File: src/rtl/uart_param_fifo.sv
// uart_param_fifo: parametrised synchronous FIFO for the UART TX/RX paths.
// Arbitrary depth (no power-of-two assumption), live almost-empty/almost-full
// thresholds, pass-through write when full, sticky overrun/underrun flags,
// single-cycle flush and first-word fall-through read data.
// Optional feature macro: UART_FIFO_TIMEOUT_EN builds the idle-timeout
// detector; without it timeout_o is tied low.
module uart_param_fifo #(
  parameter  int WIDTH       = 8,
  parameter  int DEPTH       = 16,
  parameter  int TIMEOUT_CYC = 64,
  localparam int LVL_W       = $clog2(DEPTH + 1)
) (
  input  logic             clk_i,
  input  logic             reset_n_i,
  input  logic [WIDTH-1:0] wdata_i,
  input  logic             wen_i,
  input  logic             ren_i,
  output logic [WIDTH-1:0] rdata_o,
  input  logic             flush_i,
  input  logic [LVL_W-1:0] ae_thr_i,
  input  logic [LVL_W-1:0] af_thr_i,
  input  logic             clr_ovrn_i,
  input  logic             clr_udrn_i,
  output logic             ovrn_o,
  output logic             udrn_o,
  output logic [LVL_W-1:0] lvl_o,
  output logic             valid_o,
  output logic             empty_o,
  output logic             full_o,
  output logic             almost_empty_o,
  output logic             almost_full_o,
  output logic             timeout_o
);

  localparam int PTR_W = $clog2(DEPTH);

  logic [WIDTH-1:0] r_mem [DEPTH];
  logic [PTR_W-1:0] r_wr_ptr;
  logic [PTR_W-1:0] r_rd_ptr;
  logic [LVL_W-1:0] r_lvl;
  logic             r_ovrn;
  logic             r_udrn;

  logic w_empty;
  logic w_full;
  logic w_ra;
  logic w_wa;
  logic w_ovrn_set;
  logic w_udrn_set;

  // Pointer advance with explicit wrap so any DEPTH works.
  function automatic logic [PTR_W-1:0] ptr_inc(input logic [PTR_W-1:0] p);
    if (p == PTR_W'(DEPTH - 1)) begin
      return {PTR_W{1'b0}};
    end else begin
      return p + PTR_W'(1);
    end
  endfunction

  // Accept decode: flush overrides both requests; a read frees the slot for a write to a full FIFO.
  always_comb begin
    w_empty    = (r_lvl == {LVL_W{1'b0}});
    w_full     = (r_lvl == LVL_W'(DEPTH));
    w_ra       = ren_i & ~w_empty & ~flush_i;
    w_wa       = wen_i & (~w_full | (ren_i & ~w_empty)) & ~flush_i;
    w_ovrn_set = wen_i & ~w_wa & ~flush_i;
    w_udrn_set = ren_i & w_empty & ~flush_i;
  end

  // Storage array; contents are intentionally not reset.
  always_ff @(posedge clk_i) begin
    if (w_wa) begin
      r_mem[r_wr_ptr] <= wdata_i;
    end
  end

  // Pointers and occupancy; flush returns to the empty state in one cycle.
  always_ff @(posedge clk_i or negedge reset_n_i) begin
    if (!reset_n_i) begin
      r_wr_ptr <= {PTR_W{1'b0}};
      r_rd_ptr <= {PTR_W{1'b0}};
      r_lvl    <= {LVL_W{1'b0}};
    end else if (flush_i) begin
      r_wr_ptr <= {PTR_W{1'b0}};
      r_rd_ptr <= {PTR_W{1'b0}};
      r_lvl    <= {LVL_W{1'b0}};
    end else begin
      if (w_wa) begin
        r_wr_ptr <= ptr_inc(r_wr_ptr);
      end
      if (w_ra) begin
        r_rd_ptr <= ptr_inc(r_rd_ptr);
      end
      if (w_wa && !w_ra) begin
        r_lvl <= r_lvl + LVL_W'(1);
      end else if (w_ra && !w_wa) begin
        r_lvl <= r_lvl - LVL_W'(1);
      end
    end
  end

  // Sticky error flags: a new event wins over a same-cycle clear; flush leaves them alone.
  always_ff @(posedge clk_i or negedge reset_n_i) begin
    if (!reset_n_i) begin
      r_ovrn <= 1'b0;
      r_udrn <= 1'b0;
    end else begin
      if (w_ovrn_set) begin
        r_ovrn <= 1'b1;
      end else if (clr_ovrn_i) begin
        r_ovrn <= 1'b0;
      end
      if (w_udrn_set) begin
        r_udrn <= 1'b1;
      end else if (clr_udrn_i) begin
        r_udrn <= 1'b0;
      end
    end
  end

  // Status outputs; thresholds are compared live against the registered level.
  always_comb begin
    rdata_o        = r_mem[r_rd_ptr];
    lvl_o          = r_lvl;
    empty_o        = w_empty;
    full_o         = w_full;
    valid_o        = ~w_empty;
    ovrn_o         = r_ovrn;
    udrn_o         = r_udrn;
    almost_empty_o = (r_lvl <= ae_thr_i);
    almost_full_o  = (r_lvl >= af_thr_i);
  end

`ifdef UART_FIFO_TIMEOUT_EN
  localparam int CNT_W = $clog2(TIMEOUT_CYC + 1);

  logic [CNT_W-1:0] r_idle_cnt;
  logic [CNT_W-1:0] w_idle_nxt;
  logic             r_timeout;

  // Idle counter next value: any activity or an empty FIFO restarts it; it saturates at the limit.
  always_comb begin
    w_idle_nxt = r_idle_cnt;
    if (w_wa || w_ra || flush_i || w_empty) begin
      w_idle_nxt = {CNT_W{1'b0}};
    end else if (r_idle_cnt != CNT_W'(TIMEOUT_CYC)) begin
      w_idle_nxt = r_idle_cnt + CNT_W'(1);
    end else begin
      w_idle_nxt = r_idle_cnt;
    end
  end

  // Idle counter and registered timeout indication.
  always_ff @(posedge clk_i or negedge reset_n_i) begin
    if (!reset_n_i) begin
      r_idle_cnt <= {CNT_W{1'b0}};
      r_timeout  <= 1'b0;
    end else begin
      r_idle_cnt <= w_idle_nxt;
      r_timeout  <= (w_idle_nxt == CNT_W'(TIMEOUT_CYC));
    end
  end

  assign timeout_o = r_timeout;
`else
  assign timeout_o = 1'b0;
`endif

endmodule

File: config.mk
export PLATFORM = ihp-sg13g2
export DESIGN_NAME = uart_param_fifo
export DESIGN_NICKNAME = d
export VERILOG_FILES = /design/src/rtl/uart_param_fifo.sv
export SDC_FILE = /design/constraint.sdc
export NUM_CORES = 1
export LEC_CHECK = 0
export ABC_AREA = 1
export BUFFER_PORTS_ARGS = -buffer_cell sg13g2_buf_2
export CAP_MARGIN = 20
export CORE_MARGIN = 35
export CORE_UTILIZATION = 55
export DETAILED_ROUTE_END_ITERATION = 10
export PLACE_DENSITY_LB_ADDON = 0.3
export SLEW_MARGIN = 20
export SYNTH_ARGS = -nofsm -noshare
export SYNTH_HDL_FRONTEND = slang
export SYNTH_SLANG_ARGS = --single-unit
File: constraint.sdc
create_clock -name clk_i -period 3.9 [get_ports clk_i]
set_input_delay 0.195 -clock clk_i [delete_from_list [all_inputs] [get_ports clk_i]]
set_output_delay 0.195 -clock clk_i [all_outputs]
set_load 0.01 [all_outputs]
* Word-level counts from Yosys, hierarchy flattened
Memories as Yosys holds them, arrays and structs flattened.
Cells that the tools add are included.
Widths: inputs -> output; s select.
** Cells by class
- $add $sub $neg :: 4
- $lt $le $gt $ge :: 2
- Equal/unequal tests :: 3
- Multiplexer cells :: 15
- Bitwise operators :: 13
- Reductions and logical operators :: 10
** Operators by type and width (number)
- $mux 4 :: 6
- $mux 5 :: 3
- $add 4x1->4 const B :: 2
- $and 1x1->1 :: 8
- $eq 4x4->1 const B :: 2
- $reduce_bool 2->1 :: 4
- $mux 1 :: 6
- $add 5x1->5 const B :: 1
- $eq 5x5->1 const B :: 1
- $ge 5x5->1 :: 1
- $le 5x5->1 :: 1
- $logic_not 5->1 :: 1
- $sub 5x1->5 const B :: 1
- $not 1->1 :: 4
- $reduce_bool 3->1 :: 1
- $logic_and 1x1->1 :: 2
- $logic_not 1->1 :: 2
- $or 1x1->1 :: 1
** Storage, ports and cells
- Flip-flop bits (word level) :: 15
- Memory bits (writable) :: 128
- Bits of input ports :: 25
- Output and inout port bits :: 21
- Logic and storage cells :: 53
- Memories kept :: 1
** Memory list
- r_mem :: words 16, width 8, read ports 1, clocked after memory_dff 0, wr ports 1, RTL line 37 : logic [WIDTH-1:0] r_mem [DEPTH];

* Longest topological paths before layout
Gate-level depths: netlist (run 1).
- Depth in word-level cells :: 11
- Mapped depth :: 15
- Depth with buffers taken out :: 14

* Worst setup path before layout (run 1)
Ideal clock, no wire load.
- Path kind :: flip-flop to flip-flop
- Start :: register r_lvl[0], in the netlist lvl_o[0]
- End :: register r_lvl[4], in the netlist lvl_o[4]
- Setup time :: 0.119 ns
- Arrival :: 1.198 ns
- Required time :: 3.781 ns
- Path slack :: 2.583 ns
- Cell stages (with the launch flop) :: 15
- Path buffers :: 1
- Clock period less this slack :: 1.317 ns
- Path through :: dfrbpq_1 > nor2_2 > nand3_1 > buf_4 > nand2_2 > nand2_2 > nor2_2 > xnor2_1 > nor2b_2 > nand2_2 > nand2_2 > nand2_2 > nand2_1 > nand2_1 > nor2b_2
** On the way
- Longest elaborated chain between the ends :: 9
- Elaborated cells on any way between the ends :: 19
- Those cells by class :: add/sub (2); eq/ne (1); mux (3); bitwise (7); reduce/logical (6)
** Ends and longest elaborated chain
- start: declaration :: RTL line 40 : logic [LVL_W-1:0] r_lvl;
- start signal: assignment :: RTL line 82 : r_lvl <= {LVL_W{1'b0}};
- start signal: assignment :: RTL line 86 : r_lvl <= {LVL_W{1'b0}};
- start signal: assignment :: RTL line 95 : r_lvl <= r_lvl + LVL_W'(1);
- $logic_not 5->1 (*) :: RTL line 62 : w_empty = (r_lvl == {LVL_W{1'b0}});
- $not 1->1 (*)
- via valid_o :: RTL line 27 : output logic valid_o,
- $and 1x1->1 (*) :: RTL line 64, 65
- $or 1x1->1 :: RTL line 65 : w_wa = wen_i & (~w_full | (ren_i & ~w_empty)) & ~flush_i;
- $and 1x1->1 (2 in a row) :: RTL line 65
- $logic_and 1x1->1 / $logic_not 1->1 (equally long branches) :: RTL line 94, 96
- $mux 5 / $logic_and 1x1->1 (equally long branches) :: RTL line 94, 96
- $mux 5 / $reduce_bool 3->1 (equally long branches)
The timed path passes the listed nets; every way through them passes the cells marked *. The select of a mux whose other input is x is not followed.
A chain may end at the register's enable or synchronous reset.

* Worst setup path in the final report (run 1)
- Start :: register r_rd_ptr[1]
- End :: output port rdata_o[1]
** On the way
- Longest elaborated chain between the ends :: 1
** Ends and longest elaborated chain
- start: declaration :: RTL line 39 : logic [PTR_W-1:0] r_rd_ptr;
- start signal: assignment :: RTL line 81 : r_rd_ptr <= {PTR_W{1'b0}};
- start signal: assignment :: RTL line 85 : r_rd_ptr <= {PTR_W{1'b0}};
- start signal: assignment :: RTL line 92 : r_rd_ptr <= ptr_inc(r_rd_ptr);
- $mem_v2 16x8
- end: declaration :: RTL line 18 : output logic [WIDTH-1:0] rdata_o,
Every way passes these cells.

==> results of run 1 <==
[metal layers]
metal   up-vias  global-route usage, %
Metal2     2733                  17.72
Metal1     3153                      -
Metal5        -                      0
Metal4        0                      0
Metal3      167                  11.18
[worst min-delay path by stage]
stage / to / cells after the start / startpoint
final: ovrn_o / 3 / wen_i
after global routing: r_mem[12][6] / 3 / wdata_i[6]
after CTS: ovrn_o / 3 / wen_i
after detailed placement: r_mem[13][7] / 2 / r_mem[13][7]
after global placement: r_mem[2][7] / 2 / r_mem[2][7]
after floorplan: r_mem[9][6] / 2 / r_mem[9][6]
[report_power, final]
group	switching, mW	internal (mW)
registers	0.104	2.33
clock network	0.539	1.23
logic	0.445	0.273
[state kept, by name, summed over array words and instances (netlist names)]
signal,count
r_rd_ptr,4
r_wr_ptr,4
ovrn_o,1
r_mem,128
lvl_o,5
udrn_o,1
[layout make-up]
type,count,area share (%)
clock buffer,49,9.664
timing repair buffer,117,6.085
sequential,143,45.01
clock inverter,15,0.5246
multi-input combinational,561,31.00
inverter,48,1.702
tie,129,6.015
[logic make-up after synthesis]
family | synth area share [%]
simple gates | 22.47
compound gates | 15.62
flops | 55.65
buf+inv | 5.910
xor+xnor | 0.2306
other cells | 0.1153
[placed cells by master (no fill, tap or decap), drive strengths merged]
master,n
a21o,1
nand3,11
inv,63
a22oi,10
nand2,173
nand4,1
nand2b,8
nor2,103
nand3b,2
dlygate4sd3,2
tielo,1
dfrbpq,143
tiehi,128
a221oi,3
and2,1
o21ai,177
buf,164
nor4,21
xnor2,2
nor2b,7
nor3,20
a21oi,21
[repair_timing]
item,4_1_cts,5_1_grt
hold endpoints to repair,2,0
hold buffers,2,0
gates resized for setup,0,0
[critical path: stages, from the launching register on]
cell	delay (ns)
sg13g2_dfrbpq_1	0.23
sg13g2_nor2_1	0.31
sg13g2_inv_1	0.15
sg13g2_buf_1	0.18
sg13g2_buf_1	0.19
sg13g2_nor2_1	0.09
sg13g2_nor4_1	0.06
sg13g2_nor3_1	0.14
sg13g2_nor2_1	0.07
sg13g2_buf_2	0.09
[stage by stage]
stage          instances  hold WS, ns
3_5_place_dp         996       0.2813
6_report            1062      0.02765
2_1_floorplan        929       0.2656
3_3_place_gp         996       0.2749
4_1_cts             1062      0.01075
5_1_grt             1062     0.003454
==> summary by stage, run 1 <==
Run status
The run finished, with violations left. The final reports fail on fanout limit.

Cells and area
The post-layout instance area is 15560 sq um. The multi-input combinational cells in the finished layout cover a total of 4824 sq um. The net count of the finished layout is 1074. The signed area change from the synthesized netlist to the final layout is 23.64%.

The filler cells instantiated in the layout total 1069. Cells with a size suffix above 1 make up 12.15% of the layout. Registers take 7005 sq um. The number of antenna diodes in the final layout is 0. Cells fill between 60% and 70% of the core in the end.

Clocking
Clock latency on the worst-skew pair, taken at its later pin, is 0.37 ns. The clock tree from TritonCTS is built. The H-tree generated during clock tree synthesis spans 5 levels. The clock net in this run drives a total of 143 sinks. After clock tree synthesis, the clock-pin slew on the worst setup and hold paths is 0.03 ns. The maximum root-to-sink buffer count is 3.

After clock tree synthesis, the setup repair step added 0 buffers. The root buffer cell is sg13g2_buf_8. The number of clock buffers added by TritonCTS is 49.

Global route
The number of antenna violations at the first check in global routing is 0. Entering global routing, the biggest net connects 17 pins. The first global-routing pass estimated 39.84 mm of wire. In the global route stage, overall resource usage came out at approximately 7.1%. After global routing the overflow that remains totals 0.

The number of global-route vias before repair is 6068.

Detailed routing
The first-pass iteration count of the detailed router is 4. In this run the remaining antenna-violating nets after routing total 0. In the detailed route, the total length drawn on Metal3 is 11.13 mm. Wires add up to 25.63 mm. In the final routing, the length of wire on Metal2 measures 13.56 mm. The routed layout has slightly above 6k vias. The DRC violation count after routing is 0. The number of vias per cell after detailed routing is about 5.7.

The highest routing layer actually used is Metal4. The number of DRC markers in iteration 0 is 354. The routed design uses 931 um of Metal4 wire.

The average wire per cell in the routed design is 24.13 um.

Floorplan
The overall die area is slightly below 50000 sq um. For this floorplan the total number of well-tap instances is 0. The overall die height is 221.3 um. The die is 221.3 um wide.

The I/O pin total is 46. The floorplan step defined a core boundary enclosing 22290 sq um. After floorplanning, the core was divided into 39 placement rows. For this configuration, the core starts out at a cell density of 56.48%.

Yosys
The synthesized area is 12590 sq um. The synthesized netlist contains 29 unique library cells. After synthesis, the most frequently instantiated cells are sg13g2_o21ai_1, sg13g2_nand2_1, sg13g2_dfrbpq_1, sg13g2_nor2_1, sg13g2_inv_1. The most used flip-flop cell after synthesis is sg13g2_dfrbpq_1. The synthesized design spends more area on one cell type than any other, namely sg13g2_dfrbpq_1. Synthesis produced 802 cells.

Summing the sequential cell areas from Yosys gives a little under three fifths of the chip area. Yosys attributes the largest share of cell area to sg13g2_dfrbpq_1, sg13g2_o21ai_1, sg13g2_nand2_1. After synthesis, the mean cell area works out to 15.70 sq um.

The synthesized design contains 143 register bits. The most used standard cell by instance count after synthesis is sg13g2_o21ai_1. The share of synthesized area in the top cell type comes to 55.65%. For this run, the number of Yosys warnings is 1.

Critical path
The most critical setup path has its startpoint at r_rd_ptr[1]. By startpoint and endpoint, the worst setup path is classified as register to output pin. The flop-to-flop setup slack is approximately 2.2 ns.

The reg-to-reg startpoint is lvl_o[2]. The arrival time of data at the critical path endpoint is 1.89 ns. The category of the worst setup path capture point is an output pin. The worst register-to-register path has a depth of 9. The peak fanout along the critical path is 8.

The endpoint of the worst register-to-register path is lvl_o[3]. The startpoint kind of the worst setup timing path is a register. The worst endpoint required time is 3.70 ns. In this run the worst setup path terminates at rdata_o[1].

STA
The number of max-slew violations in the final report is 0. Setup repair after global routing left no endpoint under its margin. The worst-case clock skew is 0.007393 ns. The transition at the pin with the smallest max-transition slack is 0.3694 ns. In the finished design, the share of the clock period the worst path needs comes to 53.39%. Headroom to the max-slew limit came out at 85.27%. The max-fanout violation count is 1. The timing-limited maximum frequency is 480.2 MHz.

For the finished layout, the period the worst path requires is roughly 2.1 ns. The smallest setup slack after layout is around 1.8 ns. The count of final hold-check violations is 0. Setup violations remaining at the end of the flow were counted as 0. The aggregate negative setup slack is 0 ns.

Placed design
Routability-driven placement finished with a final weighted congestion of roughly 0.5. The placed wire-length estimate after detailed placement is just under 20 mm. The port buffer count is 44. After detailed placement, the total cell area comes to around 14000 sq um. Before CTS, the worst setup slack after placement is 2.183 ns.

Min path
The tightest min-delay check is of the input port to register type.

Power and ir drop
Summing internal, switching and leakage power gives slightly below 5 mW. The analysis attributes to cell leakage a power of 515.1 nW. The ratio of total power to cell area is 316.1 nW/um^2.

The largest voltage drop on the vdd net is between 0.002 and 0.0025 V.

Job
The max-capacitance violation count is 0.
No activity file was read; power rests on OpenSTA's default activity.
==> inputs of run 2 (changes only) <==
Clock period 3.9 ns to 2.2 ns, I/O delays scaled along.
==> run 2 against run 1 <==
The run still ends with fanout limit unresolved. Power up 78%. Clock skew up 0.00058 ns. Final cell count up 0.66%. Critical path type unchanged. Critical endpoint is now rdata_o[2]. Largest cell class unchanged.
==> summary by stage, run 2 (same netlist as run 1, synthesis figures left out) <==
Critical path
STA classifies the critical path endpoint as an output pin. The worst stage delay on the critical path is 0.27 ns (-0.04 ns). The critical path goes through nor2_1 -> inv_1 -> buf_1 -> buf_1 -> nor2_1 -> nor4_1 -> nor3_1 -> nor2_1 -> buf_2.

The startpoint kind of the worst setup timing path is a register. The worst endpoint required time is 2.09 ns (-1.61 ns). The peak fanout along the critical path is 8 (unchanged). Counting stages on the worst path, the most repeated cell is sg13g2_nor2_1. The worst setup path category is register to output pin. The slowest stage of the critical path belongs to the cell sg13g2_nor2_1. The arrival time of data at the critical path endpoint came to 1.87 ns (-0.02 ns).

Global route
The Metal4 usage in global routing is 0.1245% (+0.12 points). The Metal2 usage in global routing is 17.57% (-0.15 points). The layer flagged by global routing as most heavily used is Metal2. The maximum number of pins on one net before global-route repair is 17 (unchanged). The sum of overflow across all layers after global routing is 0 (unchanged). The Metal3 demand-to-capacity share in global routing is 11.13% (-0.056 points). The number of antenna violations at the first check in global routing was 0 (unchanged). The global-route wire length before repair is 39.90 mm (+0.15%).

The number of global-route vias before repair is 6016 (-0.86%). The global-route usage over all layers is 7.037% (-0.022 points).

Detailed routing
The DRC violation count after routing is 0 (unchanged). The first-pass iteration count of the detailed router is 5 (+1). The number of DRC markers in iteration 0 came to 364 (+2.8%). The via count is 6184 (+2.2%). The total routed wirelength is 25.65 mm (about the same). The average wire per cell in the routed design came to 23.99 um (-0.58%). The remaining antenna violation count was 0 (unchanged). The number of vias per cell after detailed routing came to 5.785 (+1.5%).

STA
The count of final hold-check violations is 0 (unchanged). The relative slew slack is 86.26% (+0.99 points). The number of failing setup endpoints in the final timing report was 0 (unchanged).

The aggregate negative setup slack is 0 ns (unchanged). The final critical path time including I/O delays and setup is 1.983 ns. The worst-case clock skew is 0.007975 ns (+0.0005819 ns). The number of max-slew violations in the final report is 0 (unchanged). The transition at the pin with the smallest max-transition slack is 0.3444 ns (-0.02494 ns). Setup repair after global routing left no endpoint under its margin. Timing would allow up to 504.4 MHz. The max-fanout violation count is 1 (unchanged). After layout, the worst path uses 90.12% of the clock period. The smallest setup slack after layout is 0.2173 ns (-1.600 ns).

Power and ir drop
The leakage component of the power is 517.1 nW (+0.39%). The largest voltage drop on the vdd net is 0.007283 V (+200%). The ratio of total power to cell area is 557.1 nW/um^2 (+76%).

Run status
The flow ran to the end, but the final reports show violations. The final reports fail on fanout limit.

Cells and area
The post-layout instance count excluding filler cells is 1069 (+0.66%). The number of flip-flops in the largest register is 128 (unchanged). The final antenna diode count is 0 (unchanged). In the layout the commonest cells are sg13g2_o21ai_1, sg13g2_nand2_1, sg13g2_dfrbpq_1, sg13g2_tiehi, sg13g2_nor2_1. The largest register by flop count is r_mem. Relative to the synthesized area, the layout overhead comes to 24.55%. The proportion of layout cells with a drive suffix above 1 is 12.07% (-0.080 points).

The library cell used most frequently in the layout, excluding fill and tap cells, is sg13g2_o21ai_1. The net total in the final layout is 1081 (+0.65%).

Job
The max-capacitance violation count came to 0 (unchanged).

Placed design
The placed wire-length estimate after detailed placement is 19.43 mm (-0.73%). The total instance count after detailed placement is 996 (unchanged). The worst setup slack before clock tree synthesis is 0.6032 ns (-1.580 ns). The placer congestion estimate is 0.5077 (-0.20%). The port buffer count came to 44 (unchanged).

Floorplan
The overall die height was 221.3 um (unchanged). The initial core utilization is 56.48% (unchanged). The core area is 22290 sq um (unchanged).

The die outline width is 221.3 um (unchanged). The tapcell count came to 0 (unchanged). The overall die area is 48970 sq um (unchanged). The I/O pin total was 46 (unchanged).

The cell row count is 39 (unchanged).

Clocking
The number of buffers added for setup after CTS is 0 (unchanged). The root buffer cell is sg13g2_buf_8. The maximum root-to-sink buffer count is 3 (unchanged). The number of H-tree branching levels is 5 (unchanged).

The clock latency at the later pin of the worst-skew pair came to 0.37 ns (about the same). The TritonCTS buffer count is 49 (unchanged). The clock transition at the register clock pins on the worst setup and hold paths after CTS was 0.03 ns (about the same). The clock net sink count is 143 (unchanged). TritonCTS built the clock tree.

Min path
The type of the worst min-delay path is input port to register.
[run 2: cell types whose count changed in the layout (fill, tap and decap cells not counted), sizes merged]
cell | previous run | this run
dlygate4sd3 | 2 | 9
[run 2: final timing paths]
| kind | end | from | slack (ns) | depth (start not counted) |
|---|---|---|---|---|
| setup / recovery | rdata_o[2] | r_rd_ptr[1] | 0.22 | 9 |
| hold / removal | r_mem[0][4] | wdata_i[4] | 0.02 | 3 |
| setup reg to reg | r_mem[11][2] | lvl_o[2] | 0.55 | 10 |
| hold reg to reg | r_mem[4][7] | r_mem[4][7] | 0.28 | 2 |
| max in group asynchronous | r_wr_ptr[1] | reset_n_i | 1.52 | 3 |
| min in group asynchronous | lvl_o[1] | reset_n_i | 0.37 | 2 |
[run 2: worst max-delay path, delay by kind of cell, from the launching register on]
kind	cells	cell delay, ns
buffers and inverters	4	0.64
AND/OR/NAND/NOR	5	0.63
flip-flops	1	0.23
[run 2: metal layers]
| metal | share of wire, % | wire length (um) |
|---|---|---|
| Metal2 | 53 | 13550 |
| Metal3 | 44 | 11160 |
| Metal4 | 3.5 | 900 |
| Metal5 | 0.14 | 35 |
[run 2: area by class of cell]
| cell class | count | area [sq um] |
|---|---|---|
| timing repair buffer | 124 | 1061 |
| clock buffer | 49 | 1504 |
| tie | 129 | 936.2 |
| inverter | 48 | 264.9 |
| fill | 1026 | 6612 |
| sequential | 143 | 7005 |
| multi-input combinational | 561 | 4824 |
| clock inverter | 15 | 81.65 |
[run 2: repair_timing]
| action | in CTS | in global routing |
|---|---|---|
| hold endpoints to repair | 19 | 0 |
| hold buffers | 9 | 0 |
| resized for setup | 0 | 0 |
[run 2: where the power goes]
group | total, mW | internal (mW) | switching (mW)
Combinational | 1.28 | 0.492 | 0.791
Clock | 3.13 | 2.17 | 0.956
Sequential | 4.32 | 4.13 | 0.190
[run 2: stage by stage]
stage,total power [mW],utilization (%),area [sq um],hold WS [ns]
global route,9.061,70.34,15680,0.02132
detailed placement,5.607,62.56,13950,0.2625
floorplan,5.149,-,13510,0.1910
finish,8.735,70.34,15680,0.01790
CTS,8.753,70.34,15680,0.01435
global placement,5.568,62.56,13950,0.2617
==> inputs of run 3 (changes only) <==
Settings changed: CORE_UTILIZATION 55 to 39, REMOVE_ABC_BUFFERS set to 1.
==> run 3 against run 2 <==
The run still ends with fanout limit unresolved. Design area is 0.36% higher. Combinational power about the same. Sequential power is essentially flat. Worst setup slack got worse by 0.0014 ns. Count of clock-buffer cells in the layout stayed put. Global-route usage decreased by 1.3 points. Wire length rose by 3.8%. Clock skew decreased by 0.0038 ns. Die area up 27%. Power shrank 0.37%. Worst hold slack improved by 0.0039 ns. Largest power group unchanged.
==> summary by stage, run 3 (same netlist as run 1, synthesis figures left out) <==
Run status
The flow ran to the end, but the final reports show violations. The checks that failed: fanout limit.

Global route
The number of antenna violations at the first check in global routing is 0 (unchanged). After global routing, the most crowded layer is Metal2. The maximum number of pins on one net before global-route repair came to 17 (unchanged). The number of global-route vias before repair is 6238 (+3.7%). The Metal4 usage in global routing is 0.2419% (+0.12 points).

The global-route wire length before repair is 40.88 mm (+2.5%). The Metal3 demand-to-capacity share in global routing was 9.693% (-1.4 points). The global-route usage over all layers is 5.741% (-1.3 points). The Metal2 usage in global routing is 13.41% (-4.2 points). The sum of overflow across all layers after global routing was 0 (unchanged).

Critical path
In this run the worst setup path begins at r_rd_ptr[1]. The category of the worst setup path capture point is an output pin. The logic depth of the worst register-to-register path is 9 (-1).

The peak fanout along the critical path is 8 (unchanged). In this run the critical register-to-register path is launched from lvl_o[2]. Traced cell by cell, the critical path runs through nand2_1 -> buf_1 -> buf_2 -> nor2_1 -> nor4_1 -> nor3_1 -> nor2_1 -> buf_2. The slowest cell on the critical path is sg13g2_nor4_1.

The path length in cells of the critical path was 8 (-1). The critical path is of the register to output pin type. The arrival time of data at the critical path endpoint is 1.87 ns (about the same). Following the worst setup path forward leads to its endpoint at rdata_o[4].

The count of buffering cells on the critical path with inverters included is 3 (-1). The flop-to-flop setup slack was 0.64 ns (+0.09 ns). STA classifies the critical path startpoint as a register. The cell family contributing the most delay on the critical path is simple AND/OR/NAND/NOR gates. The worst stage delay on the critical path is 0.25 ns (-0.02 ns). The endpoint identified for the worst register-to-register timing path is r_mem[5][0].

The worst endpoint required time is 2.09 ns (about the same).

Floorplan
The overall die height was 249.7 um (+13%). The initial core utilization is 40.33% (-16 points). The I/O pin total is 46 (unchanged). The core area is 31210 sq um (+40%). The die outline width is 249.7 um (+13%).

The overall die area came to 62330 sq um (+27%). The tapcell count is 0 (unchanged). The cell row count is 46 (+18%).

Detailed routing
The routed length on Metal4 is 965 um (+7.2%). The number of DRC markers in iteration 0 is 325 (-11%). The number of vias per cell after detailed routing came to 5.629 (-2.7%). The total routed wirelength is 26.62 mm (+3.8%). The via count is 6040 (-2.3%). The average wire per cell in the routed design is 24.81 um (+3.4%). The DRC violation count after routing came to 0 (unchanged). The routed length on Metal3 came to 12.35 mm (+11%).

The remaining antenna violation count is 0 (unchanged). The length of routed wiring on Metal2 came to 13.30 mm (-1.9%). The first-pass iteration count of the detailed router came to 4 (-1).

STA
The count of final hold-check violations came to 0 (unchanged). The transition at the pin with the smallest max-transition slack came to 0.3378 ns (-0.006634 ns). The worst-case clock skew was 0.004166 ns (-0.003810 ns). The smallest setup slack after layout is 0.2158 ns (-0.001417 ns). The max-fanout violation count is 1 (unchanged). The relative slew slack was 86.53% (+0.26 points). The timing-limited maximum frequency is 504.0 MHz (about the same). The worst slack on hold paths is 0.02180 ns (+0.003900 ns). The number of failing setup endpoints in the final timing report was 0 (unchanged). The final critical path time including I/O delays and setup came to 1.984 ns (+0.001417 ns). The share of the cycle needed by the critical path after routing is 90.19% (about the same). The number of max-slew violations in the final report is 0 (unchanged). The aggregate negative setup slack is 0 ns (unchanged). Setup repair after global routing left no endpoint under its margin.

Power and ir drop
The net switching share of the total power is 21.83% (-0.35 points). The ratio of total power to cell area is 553.1 nW/um^2 (-0.73%). The largest voltage drop on the vdd net is 0.008150 V (+12%). The leakage component of the power is 1052 nW (+100%).

The combinational power share is 14.8% (about the same). The proportion of power drawn by the clock network was 35.7% (about the same). The total power after layout came to 8.702 mW (-0.37%). The internal power is 6.801 mW (about the same). The fraction of power consumed by sequential logic is 49.5% (about the same). The switching component of the power is 1.900 mW (-1.9%).

Clocking
The TritonCTS buffer count was 49 (unchanged). The clock net sink count is 143 (unchanged). The maximum root-to-sink buffer count is 3 (unchanged). The number of H-tree branching levels is 5 (unchanged).

The root buffer cell is sg13g2_buf_8. The clock latency at the later pin of the worst-skew pair was 0.37 ns (about the same). The count of hold buffers inserted by post-cts repair is 11 (+2). The clock transition at the register clock pins on the worst setup and hold paths after CTS is 0.03 ns (about the same).

The total of cells resized after clock tree synthesis came to 0 (unchanged). The clock tree from TritonCTS is built. The number of buffers added for setup after CTS was 0 (unchanged).

Min path
The type of the worst min-delay path is input port to register.

Placed design
The placer congestion estimate came to 0.4801 (-5.4%). The cell area after placement is 13970 sq um (+0.17%). The total instance count after detailed placement is 998 (+0.20%). The placed wire-length estimate after detailed placement is 20.19 mm (+3.9%). The worst setup slack before clock tree synthesis is 0.5757 ns (-0.02749 ns). The port buffer count was 44 (unchanged).

Cells and area
The post-route core utilization was 50.41% (-20 points). The signed area change from the synthesized netlist to the final layout is 24.99%. The top cell types in the final layout, fill and taps aside, are sg13g2_o21ai_1, sg13g2_nand2_1, sg13g2_dfrbpq_1, sg13g2_tiehi, sg13g2_nor2_1. The net total in the final layout is 1085 (+0.37%). The post-layout instance count excluding filler cells is 1073 (+0.37%). The largest register by flop count is r_mem. The final antenna diode count is 0 (unchanged).

The number of flip-flops in the largest register is 128 (unchanged). The library cell used most frequently in the layout, excluding fill and tap cells, is sg13g2_o21ai_1. The post-layout instance area is 15730 sq um (+0.36%). The proportion of layout cells with a drive suffix above 1 is 12.21% (+0.14 points).

Job
The max-capacitance violation count came to 0 (unchanged).
## run 3: worst min-delay path by stage
stage	startpoint	endpoint	slack [ns]	depth (start not counted)
floorplan	flush_i	r_rd_ptr[1]	0.17	1
global placement	clr_ovrn_i	ovrn_o	0.26	2
detailed placement	clr_udrn_i	udrn_o	0.26	2
CTS	wdata_i[1]	r_mem[6][1]	0.006	3
global route	wdata_i[1]	r_mem[5][1]	0.001	3
finish	wdata_i[2]	r_mem[11][2]	0.02	3
## run 3: layer usage
layer	vias up	part of all wire, %
Metal5	-	0
Metal4	0	3.6
Metal3	125	46
Metal2	2720	50
Metal1	3195	-
## run 3: layout make-up
cell class	instances	area [sq um]
flip-flops and latches	143	7005
clock buffers	49	1504
multi-input cells	561	4824
tie cells	129	936.2
fillers	1815	15480
inverters	48	264.9
repair buffers	128	1118
clock inverters	15	81.65
## run 3: worst reg2reg max path: stages (launching register included)
cell and delay (ns):
sg13g2_dfrbpq_1 0.24, sg13g2_nor2_2 0.08, sg13g2_nand4_1 0.06, sg13g2_nand2_2 0.10, sg13g2_nor2_2 0.10, sg13g2_inv_1 0.12, sg13g2_nor3_2 0.19, sg13g2_nand2_2 0.20
sg13g2_buf_1 0.21, sg13g2_o21ai_1 0.12
## run 3: power by group through the flow
stage	sequential [mW]	combinational (mW)	clock, mW
after floorplan	4.29	0.814	0
after global placement	4.34	1.27	0
after detailed placement	4.34	1.28	0
after CTS	4.31	1.30	3.14
after global routing	4.35	1.47	3.27
final	4.31	1.28	3.11
